File: config.mk
export PLATFORM = asap7
export DESIGN_NAME = touch_adc_reader
export DESIGN_NICKNAME = d
export VERILOG_FILES = /design/src/rtl/touch_adc_reader.sv
export SDC_FILE = /design/constraint.sdc
export NUM_CORES = 1
export LEC_CHECK = 0
export ABC_AREA = 1
export BUFFER_PORTS_ARGS = -buffer_cell BUFx4_ASAP7_75t_R
export CORE_UTILIZATION = 35
export CORNER = TC
export DETAILED_ROUTE_END_ITERATION = 16
export GPL_TIMING_DRIVEN = 1
export PLACE_DENSITY_LB_ADDON = 0.12
export SLEW_MARGIN = 20
export SYNTH_ARGS = -nofsm -noshare
export SYNTH_HDL_FRONTEND = slang
export SYNTH_SLANG_ARGS = --single-unit
File: constraint.sdc
# times in ps, capacitances in fF
create_clock -name clk -period 986 [get_ports clk]
set_input_delay 246.5 -clock clk [delete_from_list [all_inputs] [get_ports clk]]
set_output_delay 246.5 -clock clk [all_outputs]
set_load 0.5 [all_outputs]
File: src/rtl/touch_adc_reader.sv
`default_nettype none
// ============================================================================
// touch_adc_reader
//   SPI poller for an XPT2046-class touch ADC: reads an X then a Y frame while
//   the pen is down and publishes 10-bit samples with a one-cycle ready pulse.
//   Revision: 1.0
// ============================================================================
module touch_adc_reader #(
   parameter int unsigned CLK_DIV     = 4,
   parameter int unsigned POLL_CYCLES = 50000,
   parameter logic [7:0]  CMD_X       = 8'hD0,
   parameter logic [7:0]  CMD_Y       = 8'h90
) (
   input  logic       clk,
   input  logic       reset,
   input  logic       enable,
   input  logic       pen_irq_n,
   input  logic       spi_miso,
   output logic       spi_sclk,
   output logic       spi_cs_n,
   output logic       spi_mosi,
   output logic [9:0] sensor_x,
   output logic [9:0] sensor_y,
   output logic       sensor_data_ready,
   output logic       busy
);

   localparam int unsigned c_DIV_W  = (CLK_DIV > 1) ? $clog2(CLK_DIV) : 1;
   localparam int unsigned c_BIT_W  = $clog2(24);
   localparam int unsigned c_POLL_W = $clog2(POLL_CYCLES + 1);

   localparam logic [c_DIV_W-1:0]  c_DIV_LAST  = c_DIV_W'(CLK_DIV - 1);
   localparam logic [c_BIT_W-1:0]  c_BIT_LAST  = c_BIT_W'(23);
   localparam logic [c_POLL_W-1:0] c_POLL_LAST = c_POLL_W'(POLL_CYCLES - 1);

   localparam logic [2:0] c_S_IDLE    = 3'd0;
   localparam logic [2:0] c_S_SETUP   = 3'd1;
   localparam logic [2:0] c_S_SHIFT   = 3'd2;
   localparam logic [2:0] c_S_GAP     = 3'd3;
   localparam logic [2:0] c_S_PUBLISH = 3'd4;
   localparam logic [2:0] c_S_WAIT    = 3'd5;

   logic [2:0]          r_state;
   logic [2:0]          w_state_nxt;
   logic [c_DIV_W-1:0]  r_div;
   logic [c_BIT_W-1:0]  r_bit;
   logic [c_POLL_W-1:0] r_poll;
   logic                r_frame_y;
   logic [11:0]         r_shift;
   logic [9:0]          r_res_x;
   logic                r_pen_meta;
   logic                r_pen_sync;

   logic       r_cs_n, r_sclk, r_mosi, r_ready, r_busy;
   logic [9:0] r_x, r_y;
   logic       w_cs_n, w_sclk, w_mosi, w_ready, w_busy, w_pub;

   logic       w_div_end, w_last_bit, w_poll_end, w_go, w_capture, w_mosi_next;
   logic [7:0] w_cmd;

   assign w_div_end  = (r_div == c_DIV_LAST);
   assign w_last_bit = (r_bit == c_BIT_LAST);
   assign w_poll_end = (r_poll >= c_POLL_LAST);
   assign w_go       = enable & ~r_pen_sync;
   assign w_capture  = (r_bit >= c_BIT_W'(9)) && (r_bit <= c_BIT_W'(20));
   assign w_cmd      = r_frame_y ? CMD_Y : CMD_X;
   // Value for bit r_bit+1: command bits first, zeros after the command byte.
   assign w_mosi_next = (r_bit < c_BIT_W'(7)) ? w_cmd[3'd6 - r_bit[2:0]] : 1'b0;

   always_ff @(posedge clk or posedge reset) begin
      if (reset) begin
         r_pen_meta <= 1'b1;
         r_pen_sync <= 1'b1;
      end else begin
         r_pen_meta <= pen_irq_n;
         r_pen_sync <= r_pen_meta;
      end
   end

   always_ff @(posedge clk or posedge reset) begin
      if (reset) r_state <= c_S_IDLE;
      else       r_state <= w_state_nxt;
   end

   always_comb begin
      w_state_nxt = r_state;
      case (r_state)
         c_S_IDLE:    if (w_go) w_state_nxt = c_S_SETUP;
         c_S_SETUP:   if (w_div_end) w_state_nxt = c_S_SHIFT;
         c_S_SHIFT:   if (w_div_end && r_sclk && w_last_bit) w_state_nxt = c_S_GAP;
         c_S_GAP:     if (w_div_end) w_state_nxt = r_frame_y ? c_S_PUBLISH : c_S_SETUP;
         c_S_PUBLISH: w_state_nxt = c_S_WAIT;
         c_S_WAIT:    if (w_poll_end) w_state_nxt = c_S_IDLE;
         default:     w_state_nxt = c_S_IDLE;
      endcase
   end

   // Next values of the registered outputs, decided one edge ahead.
   always_comb begin
      w_cs_n  = r_cs_n;
      w_sclk  = r_sclk;
      w_mosi  = r_mosi;
      w_busy  = r_busy;
      w_ready = 1'b0;
      w_pub   = 1'b0;
      case (r_state)
         c_S_IDLE: begin
            if (w_go) begin
               w_cs_n = 1'b0;
               w_sclk = 1'b0;
               w_mosi = CMD_X[7];
               w_busy = 1'b1;
            end
         end
         c_S_SHIFT: begin
            if (w_div_end) begin
               if (!r_sclk) begin
                  w_sclk = 1'b1;
               end else begin
                  w_sclk = 1'b0;
                  w_mosi = w_last_bit ? 1'b0 : w_mosi_next;
                  if (w_last_bit) w_cs_n = 1'b1;
               end
            end
         end
         c_S_GAP: begin
            if (w_div_end) begin
               if (!r_frame_y) begin
                  w_cs_n = 1'b0;
                  w_mosi = CMD_Y[7];
               end else begin
                  w_busy  = 1'b0;
                  w_pub   = w_go;
                  w_ready = w_go;
               end
            end
         end
         default: ;
      endcase
   end

   always_ff @(posedge clk or posedge reset) begin
      if (reset) begin
         r_cs_n    <= 1'b1;
         r_sclk    <= 1'b0;
         r_mosi    <= 1'b0;
         r_busy    <= 1'b0;
         r_ready   <= 1'b0;
         r_x       <= '0;
         r_y       <= '0;
         r_div     <= '0;
         r_bit     <= '0;
         r_poll    <= '0;
         r_frame_y <= 1'b0;
         r_shift   <= '0;
         r_res_x   <= '0;
      end else begin
         r_cs_n  <= w_cs_n;
         r_sclk  <= w_sclk;
         r_mosi  <= w_mosi;
         r_busy  <= w_busy;
         r_ready <= w_ready;
         if (w_pub) begin
            r_x <= r_res_x;
            r_y <= r_shift[11:2];
         end
         if ((r_state == c_S_SETUP || r_state == c_S_SHIFT || r_state == c_S_GAP) && !w_div_end)
            r_div <= r_div + c_DIV_W'(1);
         else
            r_div <= '0;
         case (r_state)
            c_S_IDLE: begin
               r_bit     <= '0;
               r_frame_y <= 1'b0;
            end
            c_S_SHIFT: begin
               if (w_div_end) begin
                  if (!r_sclk && w_capture) r_shift <= {r_shift[10:0], spi_miso};
                  if (r_sclk && !w_last_bit) r_bit <= r_bit + c_BIT_W'(1);
               end
            end
            c_S_GAP: begin
               if (w_div_end && !r_frame_y) begin
                  r_res_x   <= r_shift[11:2];
                  r_frame_y <= 1'b1;
                  r_bit     <= '0;
               end
            end
            // The PUBLISH cycle counts as the first idle cycle of the poll gap.
            c_S_PUBLISH: r_poll <= c_POLL_W'(1);
            c_S_WAIT:    if (!w_poll_end) r_poll <= r_poll + c_POLL_W'(1);
            default: ;
         endcase
      end
   end

   assign spi_cs_n          = r_cs_n;
   assign spi_sclk          = r_sclk;
   assign spi_mosi          = r_mosi;
   assign sensor_x          = r_x;
   assign sensor_y          = r_y;
   assign sensor_data_ready = r_ready;
   assign busy              = r_busy;

endmodule
`default_nettype wire

==> results of run 1 <==
==> flip-flops by register name, summed over array words and instances, names as in the netlist <==
register           flops
spi_sclk               1
spi_cs_n               1
sensor_data_ready      1
r_div                  2
busy                   1
r_frame_y              1
sensor_y              10
r_poll                16
r_bit                  5
r_pen_sync             1
spi_mosi               1
r_res_x               10
r_pen_meta             1
r_state                3
r_shift               12
sensor_x              10
==> routing by layer <==
metal  wire [um]  vias to the layer above
M6             0                        0
M5            24                        0
M4            54                       26
M1             -                     1553
M7             0                        -
M2           452                     2210
M3           500                      115
==> Yosys cell counts, drive strengths merged <==
cell,instances
DFFASRHQN,76
OR3,5
INV,78
XNOR2,1
NOR2,73
OAI21,31
TIEHI,1
OA211,2
XOR2,6
NAND3,5
NAND2,67
NOR3,4
OA21,11
AND4,2
AND2,14
OAI22,3
BUF,17
AOI21,10
AO21,44
AND3,11
OR4,1
==> area by class of cell <==
cell class	count	area, um2	share of cell area
clock buffer	9	0.9185	0.01259
clock inverter	7	1.239	0.01699
inverter	78	3.514	0.04818
multi-input combinational	290	29.13	0.3994
sequential	76	28.81	0.3950
tap	98	2.858	0.03918
tie	76	3.324	0.04558
timing repair buffer	31	3.135	0.04298
==> path summary, 6_finish.rpt <==
kind,to,depth (start not counted),start
min in group asynchronous,sensor_data_ready,2,reset
max in group asynchronous,r_pen_sync,3,reset
min,r_pen_sync,1,r_pen_meta
max reg2reg,r_shift[1],5,r_state[2]
max,spi_sclk,2,spi_sclk
min reg2reg,r_pen_sync,1,r_pen_meta
==> stage by stage <==
step | hold slack, ps | setup slack [ps]
2_1_floorplan | 46.63 | 445.5
3_3_place_gp | 48.13 | 499.0
3_5_place_dp | 49.15 | 492.9
4_1_cts | 48.00 | 531.9
5_1_grt | 50.41 | 523.6
6_report | 47.26 | 537.1
==> cell families (layout without fill, tap and decap cells) <==
| logic type | after synthesis | count (layout) | synth area share |
|---|---|---|---|
| flops | 76 | 76 | 0.4509 |
| simple gates | 182 | 182 | 0.2752 |
| buf+inv | 95 | 125 | 0.09242 |
| compound gates | 101 | 101 | 0.1632 |
| xor+xnor | 7 | 7 | 0.01757 |
| other cells | 1 | 76 | 0.0006846 |
==> power groups by stage <==
stage / combinational [mW] / sequential, mW / clock, mW
after floorplan: 0.00364 / 0.0582 / 0
after global placement: 0.00461 / 0.0582 / 0
after detailed placement: 0.00463 / 0.0582 / 0
after CTS: 0.00464 / 0.0562 / 0.0635
after global routing: 0.00512 / 0.0561 / 0.0663
final: 0.00466 / 0.0562 / 0.0617
==> results.tsv, run 1 <==
stage	metric	value	unit
cells_and_area	area overhead of the layout relative to synthesis	14.15	%
global_routing	via count of the first global-routing pass	3740	
placement	DP HPWL	758	um
setup_path	maximum fanout along the worst path	4	
synthesis	Synth warnings	1	
setup_path	max incr delay on CP	79	ps
sta	actual transition at the worst max-transition pin	228.6	ps
global_routing	maximum number of pins on one net before global-route repair	40	
sta	final max-slew violation count	0	
detailed_routing	drt wl/cell	1.553	um
setup_path	internal reg-to-reg setup slack	577	ps
power	overall power	0.1225	mW
die	initial standard-cell utilization of the core	0.3592	
cells_and_area	final instance count without filler cells	665	
die	Die X-Extent	15.51	um
setup_path	arrival time at the worst endpoint	202	ps
setup_path	kind of critical path	flop to output port	
clock_network	hold buffers post-CTS	0	
clock_network	cell at the root of the clock tree	BUFx4	
clock_network	total number of clock tree sinks	76	
sta	worst clock skew	5.009	ps
placement	number of port buffers	29	
synthesis	Synth area leaders	DFFASRHQNx1 45%, NOR2x1 9.6%, NAND2x1 7.7%	
global_routing	Most Crowded Layer GR	M2	
global_routing	GR M3 Demand/Resource	0.1091	
placement	final estimated routing congestion in global placement	0.5389	
sta	Rel. slew slack	0.2856	
die	I/O pin count	30	
cells_and_area	most used cells in the layout excluding fill and tap cells	76 x DFFASRHQNx1, 76 x TIEHIx1, 75 x INVx1	
cells_and_area	share of the core filled with cells in the final layout	0.4100	
power	Sw Share	0.3596	
power	Max IR drop VDD	0.0005420	V
setup_path	endpoint class of the critical path	output port	
clock_network	cts bufs inserted	9	
sta	hold violation count in the final report	0	
power	Switching Power	0.04405	mW
synthesis	Seq/Total Area, Yosys	0.4509	
synthesis	area share of the largest cell type after synthesis	0.4509	
die	vertical extent of the die	15.51	um
sta	maximum clock frequency	2228	MHz
cells_and_area	number of nets at the end of the flow	567	
outcome	run status	finished clean	
global_routing	total congestion overflow after global routing	0	
detailed_routing	average vias per placed instance	5.871	
cells_and_area	layout cell share with drive strength beyond 1	0.1764	
sta	RSZ-0062 raised after global routing	false	
sta	fraction of the cycle the final worst path needs	0.4552	
synthesis	mean instance size in the synthesized netlist	0.1383	um2
sta	Sum Neg Setup Slack	0	ps
worst_hold_path	HP Class	flop to flop	
global_routing	All-Layer GR Usage	0.05576	
die	number of placement rows	49	
power	Power per Cell Area	1680	nW/um2
synthesis	unique cell type count in the Yosys netlist	30	
placement	cell area reported after detailed placement	70.77	um2
power	share of total power in the clock network	0.503	
power	leakage power of the design	58.44	nW
cells_and_area	final std cell area, no fill	72.93	um2
cells_and_area	fill cell instance count of the final layout	916	
die	Die Outline Area	240.6	um2
power	combinational share of power	0.038	
setup_path	cell-by-cell listing of the critical path	INVx1 -> BUFx4	
global_routing	GRT M2 Usage	0.1288	
clock_network	clock network latency to the later pin of the worst-skew pair	67	ps
clock_network	post-CTS resize count	0	
clock_network	number of buffers inserted by post-CTS setup repair	0	
placement	Placed Cells incl. Taps	649	
setup_path	Buf+Inv Stages, Crit Path	2	
global_routing	first-pass GRT wire length	1748	um
setup_path	slowest cell on the critical path	DFFASRHQNx1	
sta	number of setup violations in the final report	0	
setup_path	data required time of the critical path	740	ps
detailed_routing	first-pass iteration count of the detailed router	4	
detailed_routing	final antenna-violating net count	0	
job	max cap viols	0	
synthesis	flip-flop and latch count after synthesis	76	
power	Internal	0.07839	mW
cells_and_area	number of antenna repair diodes	0	
synthesis	post-synthesis instance total	462	
power	Reg power frac	0.459	
clock_network	buffer depth of the longest clock path	2	
setup_path	Worst Setup Start Kind	flop	
detailed_routing	DRC violation total after the first TritonRoute iteration	82	
synthesis	dominant cell type by area after synthesis	DFFASRHQNx1	
clock_network	clock transition at the register clock pins on the worst setup and hold paths after CTS	28	ps
detailed_routing	drt total wl	1033	um
setup_path	dominant delay contributor by cell family on the critical path	flip-flops	
sta	minimum period implied by the final worst setup slack	448.9	ps
global_routing	M4 routing resource usage after global routing	0.01802	
clock_network	maximum level of the CTS H-tree	3	
synthesis	Netlist Area Pre-Place	63.89	um2
detailed_routing	total vias in the final route	3904	
die	total core area	177.9	um2
clock_network	CTS tree	done	
detailed_routing	post-detailed-route DRC marker count	0	
No activity file was read; power rests on OpenSTA's default activity.
==> inputs of run 2 (changes only) <==
clock period = 370 ps   (was 986 ps; I/O delays follow)
==> results.tsv, run 2 (same netlist as run 1, synthesis figures left out) <==
stage	metric	value	unit
outcome	run status	finished clean	
clock_network	post-CTS resize count	0	
clock_network	buffer depth of the longest clock path	2	
sta	actual transition at the worst max-transition pin	118.3	ps
cells_and_area	Regs by FF count	r_poll x16, r_shift x12	
clock_network	clock transition at the register clock pins on the worst setup and hold paths after CTS	27	ps
global_routing	All-Layer GR Usage	0.05743	
clock_network	cell at the root of the clock tree	BUFx4	
setup_path	cell-by-cell listing of the critical path	NAND2x2 -> NOR2x2 -> AND3x1 -> AND3x1 -> BUFx3 -> OA21x2	
setup_path	arrival time at the worst endpoint	374	ps
setup_path	kind of critical path	flop to flop	
worst_hold_path	number of instances on the worst hold path	1	
cells_and_area	final instance count without filler cells	672	
cells_and_area	flip-flop count of the largest register after layout	16	
sta	minimum period implied by the final worst setup slack	325.9	ps
global_routing	first-pass GRT wire length	1790	um
global_routing	total congestion overflow after global routing	0	
cells_and_area	layout cell share with drive strength beyond 1	0.1864	
worst_hold_path	HP Class	input port to flop	
setup_path	endpoint class of the critical path	flop	
detailed_routing	final antenna-violating net count	0	
power	Sw Share	0.3468	
cells_and_area	final std cell area, no fill	73.28	um2
setup_path	max incr delay on CP	104	ps
sta	worst clock skew	4.242	ps
cells_and_area	number of antenna repair diodes	0	
sta	hold violation count in the final report	0	
power	Switching Power	0.1104	mW
sta	RSZ-0062 raised after global routing	false	
placement	number of port buffers	29	
sta	Sum Neg Setup Slack	0	ps
sta	final max-slew violation count	0	
clock_network	maximum level of the CTS H-tree	3	
power	Reg power frac	0.471	
placement	worst slack, placed	48.44	ps
clock_network	cts bufs inserted	9	
cells_and_area	number of nets at the end of the flow	574	
power	Max IR drop VDD	0.001491	V
cells_and_area	area overhead of the layout relative to synthesis	14.70	%
sta	setup ws final	44.14	ps
cells_and_area	most used cells in the layout excluding fill and tap cells	76 x DFFASRHQNx1, 76 x TIEHIx1, 75 x INVx1	
die	Die Outline Area	240.6	um2
setup_path	Buf+Inv Stages, Crit Path	1	
die	initial standard-cell utilization of the core	0.3592	
setup_path	capture instance of the worst register-to-register path	r_shift[3]	
cells_and_area	fill cell instance count of the final layout	900	
detailed_routing	DRC violation total after the first TritonRoute iteration	96	
die	number of placement rows	49	
clock_network	CTS tree	done	
sta	fraction of the cycle the final worst path needs	0.8807	
detailed_routing	drt total wl	1061	um
clock_network	clock network latency to the later pin of the worst-skew pair	65	ps
power	combinational share of power	0.041	
setup_path	maximum fanout along the worst path	24	
power	Power per Cell Area	4342	nW/um2
setup_path	slowest cell on the critical path	DFFASRHQNx1	
setup_path	internal reg-to-reg setup slack	44	ps
placement	final estimated routing congestion in global placement	0.5203	
global_routing	via count of the first global-routing pass	3689	
setup_path	dominant delay contributor by cell family on the critical path	simple AND/OR/NAND/NOR gates	
detailed_routing	sum of routed wire segments on M2	474	um
setup_path	data required time of the critical path	418	ps
power	share of total power in the clock network	0.488	
clock_network	hold buffers post-CTS	0	
cells_and_area	share of the core filled with cells in the final layout	0.4119	
setup_path	Worst Setup Start Kind	flop	
detailed_routing	M3 WL	513	um
detailed_routing	post-detailed-route DRC marker count	0	
cells_and_area	register bank with the most flops	r_poll	
die	I/O pin count	30	
placement	Placed Cells incl. Taps	656	
power	overall power	0.3182	mW
setup_path	worst flop-to-flop path startpoint	r_state[0]	
sta	Rel. slew slack	0.6302	
worst_hold_path	hold endpoint	r_pen_meta	
setup_path	crit-path most repeated cell	AND3x1	
detailed_routing	first-pass iteration count of the detailed router	3	
placement	cell area reported after detailed placement	71.50	um2
sta	number of setup violations in the final report	0	
clock_network	total number of clock tree sinks	76	
detailed_routing	drt wl/cell	1.579	um
detailed_routing	average vias per placed instance	5.805	
placement	DP HPWL	775.8	um
power	leakage power of the design	59.67	nW
worst_hold_path	beginning of the worst hold path	pen_irq_n	
sta	hold slack	31.19	ps
die	total core area	177.9	um2
detailed_routing	total vias in the final route	3901	
die	vertical extent of the die	15.51	um
power	Internal	0.2078	mW
detailed_routing	DR WL M4	49	um
global_routing	maximum number of pins on one net before global-route repair	34	
clock_network	number of buffers inserted by post-CTS setup repair	0	
sta	maximum clock frequency	3069	MHz
die	Die X-Extent	15.51	um
setup_path	logic depth of the worst register-to-register path	6	
job	max cap viols	0	
-- run 2: cell types whose count changed in the layout (fill, tap and decap cells not counted) --
cell / change
INVx8: -1
INVx3: +2
INVx4: -1
BUFx3: +5
BUFx2: +1
INVx5: +1
INVx6: -1
CKINVDCx6p67: -1
BUFx6f: +2
-- run 2: power groups by stage --
stage	combinational (mW)	clock (mW)	sequential, mW
3_3_place_gp	0.0131	0	0.155
2_1_floorplan	0.00963	0	0.155
5_1_grt	0.0145	0.167	0.150
4_1_cts	0.0131	0.160	0.150
6_report	0.0131	0.155	0.150
3_5_place_dp	0.0131	0	0.155
-- run 2: per-layer routing --
layer | share of wire | GRT usage | up-vias
M2 | 0.45 | 0.1361 | 2209
M5 | 0.022 | 0.01636 | 0
M3 | 0.48 | 0.1107 | 98
M1 | - | - | 1567
M6 | 0 | 0 | 0
M4 | 0.046 | 0.01818 | 27
M7 | 0 | 0 | -
-- run 2: worst max path at each step --
stage,from,slack [ps],depth (start not counted),end
global placement,r_state[0],55,7,r_shift[0]
floorplan,r_state[2],99,9,r_shift[10]
finish,r_state[0],44,6,r_shift[3]
global route,r_state[0],32,7,r_shift[0]
CTS,r_state[0],46,6,r_shift[1]
detailed placement,r_state[0],48,7,r_shift[0]
-- run 2: worst register-to-register path, delay by kind of cell, from the launching register on --
kind | cells | stage delay [ps]
AOI/OAI and AO/OA | 1 | 41
DFF | 1 | 104
buffers and inverters | 1 | 44
and+or+nand+nor | 4 | 119
-- run 2: cell type report --
type                       count  area [um2]  area share
timing repair buffer          38       3.864     0.05273
tie                           76       3.324     0.04536
tap                           98       2.858     0.03900
multi-input combinational    290       29.13      0.3975
clock inverter                 6      0.7873     0.01074
clock buffer                  10      0.9914     0.01353
sequential                    76       28.81      0.3932
inverter                      78       3.514     0.04795
==> inputs of run 3 (changes only) <==
CELL_PAD_IN_SITES_DETAIL_PLACEMENT = 1   (was default)
CELL_PAD_IN_SITES_GLOBAL_PLACEMENT = 1   (was default)
MAX_ROUTING_LAYER = M5   (was default)
==> results.tsv, run 3 (same netlist as run 1, synthesis figures left out) <==
stage	metric	value	unit
job	max cap viols	0	
setup_path	dominant delay contributor by cell family on the critical path	buffers and inverters	
sta	minimum period implied by the final worst setup slack	328.6	ps
outcome	run status	finished clean	
cells_and_area	final instance count without filler cells	671	
global_routing	total congestion overflow after global routing	0	
sta	maximum clock frequency	3044	MHz
clock_network	cell at the root of the clock tree	BUFx4	
clock_network	maximum level of the CTS H-tree	3	
cells_and_area	layout cell share with drive strength beyond 1	0.1850	
die	vertical extent of the die	15.51	um
setup_path	Buf+Inv Stages, Crit Path	3	
sta	final max-slew violation count	0	
setup_path	endpoint class of the critical path	flop	
power	Switching Power	0.1100	mW
power	Sw Share	0.3461	
sta	hold slack	30.81	ps
power	share of total power in the clock network	0.487	
placement	final estimated routing congestion in global placement	0.5843	
detailed_routing	sum of routed wire segments on M2	487	um
setup_path	cell-by-cell listing of the critical path	BUFx3 -> NOR3x2 -> OAI21x1 -> AOI21x1 -> AOI21x1 -> BUFx6f -> INVx1 -> OAI22x1	
die	total core area	177.9	um2
cells_and_area	Regs by FF count	r_poll x16, r_shift x12	
detailed_routing	drt wl/cell	1.689	um
cells_and_area	area overhead of the layout relative to synthesis	14.65	%
setup_path	maximum fanout along the worst path	28	
cells_and_area	register bank with the most flops	r_poll	
global_routing	maximum number of pins on one net before global-route repair	32	
die	Die X-Extent	15.51	um
die	I/O pin count	30	
clock_network	cts bufs inserted	9	
clock_network	clock transition at the register clock pins on the worst setup and hold paths after CTS	28	ps
setup_path	max incr delay on CP	94	ps
placement	cell area reported after detailed placement	71.47	um2
detailed_routing	post-detailed-route DRC marker count	0	
power	Reg power frac	0.471	
cells_and_area	final std cell area, no fill	73.25	um2
placement	Placed Cells incl. Taps	655	
power	Power per Cell Area	4338	nW/um2
clock_network	post-CTS resize count	0	
clock_network	clock network latency to the later pin of the worst-skew pair	65	ps
sta	hold violation count in the final report	0	
clock_network	number of buffers inserted by post-CTS setup repair	0	
setup_path	arrival time at the worst endpoint	373	ps
detailed_routing	final antenna-violating net count	0	
cells_and_area	number of antenna repair diodes	0	
detailed_routing	average vias per placed instance	5.836	
cells_and_area	number of nets at the end of the flow	573	
detailed_routing	DRC violation total after the first TritonRoute iteration	93	
power	Internal	0.2077	mW
die	Die Outline Area	240.6	um2
die	number of placement rows	49	
sta	number of setup violations in the final report	0	
sta	setup ws final	41.44	ps
clock_network	CTS tree	done	
detailed_routing	highest metal layer with signal wires	M5	
power	Max IR drop VDD	0.001373	V
setup_path	slowest cell on the critical path	DFFASRHQNx1	
global_routing	first-pass GRT wire length	1920	um
clock_network	hold buffers post-CTS	0	
detailed_routing	M3 WL	574	um
placement	number of port buffers	29	
placement	DP HPWL	826	um
cells_and_area	flip-flop count of the largest register after layout	16	
die	initial standard-cell utilization of the core	0.3592	
setup_path	kind of critical path	flop to flop	
sta	Sum Neg Setup Slack	0	ps
power	leakage power of the design	59.67	nW
sta	fraction of the cycle the final worst path needs	0.8880	
power	combinational share of power	0.041	
sta	RSZ-0062 raised after global routing	false	
detailed_routing	total vias in the final route	3916	
detailed_routing	first-pass iteration count of the detailed router	4	
setup_path	data required time of the critical path	414	ps
placement	worst slack, placed	49.15	ps
detailed_routing	drt total wl	1133	um
clock_network	total number of clock tree sinks	76	
clock_network	buffer depth of the longest clock path	2	
sta	Rel. slew slack	0.5124	
setup_path	crit-path most repeated cell	AOI21x1	
cells_and_area	most used cells in the layout excluding fill and tap cells	76 x DFFASRHQNx1, 76 x TIEHIx1, 75 x INVx1	
worst_hold_path	HP Class	input port to flop	
global_routing	via count of the first global-routing pass	3921	
detailed_routing	DR WL M4	41	um
sta	actual transition at the worst max-transition pin	156.0	ps
global_routing	All-Layer GR Usage	0.07941	
setup_path	Worst Setup Start Kind	flop	
sta	worst clock skew	4.867	ps
[run 3: cell type report]
type | instances | area (um2)
fillers | 1125 | 104.6
multi-input cells | 290 | 29.13
flip-flops and latches | 76 | 28.81
repair buffers | 37 | 3.835
inverters | 78 | 3.514
tie cells | 76 | 3.324
well taps | 98 | 2.858
clock buffers | 10 | 0.9914
clock inverters | 6 | 0.7873
[run 3: through the flow]
stage,utilization,power [mW]
3_3_place_gp,0.4018,0.1680
4_1_cts,0.4118,0.3212
3_5_place_dp,0.4018,0.1680
2_1_floorplan,-,0.1647
6_report,0.4118,0.3178
5_1_grt,0.4118,0.3300
[run 3: per-layer routing]
metal,GRT usage,up-vias
M1,-,1565
M2,0.1391,2242
M3,0.1234,81
M4,0.01429,28
M5,0.02092,0
M6,-,0
M7,-,-
[run 3: final timing paths]
kind                             from          end  slack [ps]  depth (start not counted)
hold / removal              pen_irq_n   r_pen_meta          31                          1
max in group asynchronous       reset  sensor_x[4]         215                          3
setup / recovery           r_state[2]   r_poll[10]          41                          8
hold reg to reg            r_pen_meta   r_pen_sync          47                          1
setup reg to reg           r_state[2]   r_poll[10]          41                          8
min in group asynchronous       reset    r_poll[5]          64                          2
[run 3: power by group through the flow]
stage          Sequential [mW]  Clock (mW)  Combinational, mW
2_1_floorplan            0.155           0            0.00963
3_3_place_gp             0.155           0             0.0130
3_5_place_dp             0.155           0             0.0130
4_1_cts                  0.150       0.158             0.0131
5_1_grt                  0.150       0.166             0.0145
6_report                 0.150       0.155             0.0131
[run 3: worst reg2reg max path, stage by stage (launching register included)]
cell and delay, ps:
DFFASRHQNx1 94, BUFx3 42, NOR3x2 20, OAI21x1 17, AOI21x1 17, AOI21x1 17
BUFx6f 38, INVx1 47, OAI22x1 16
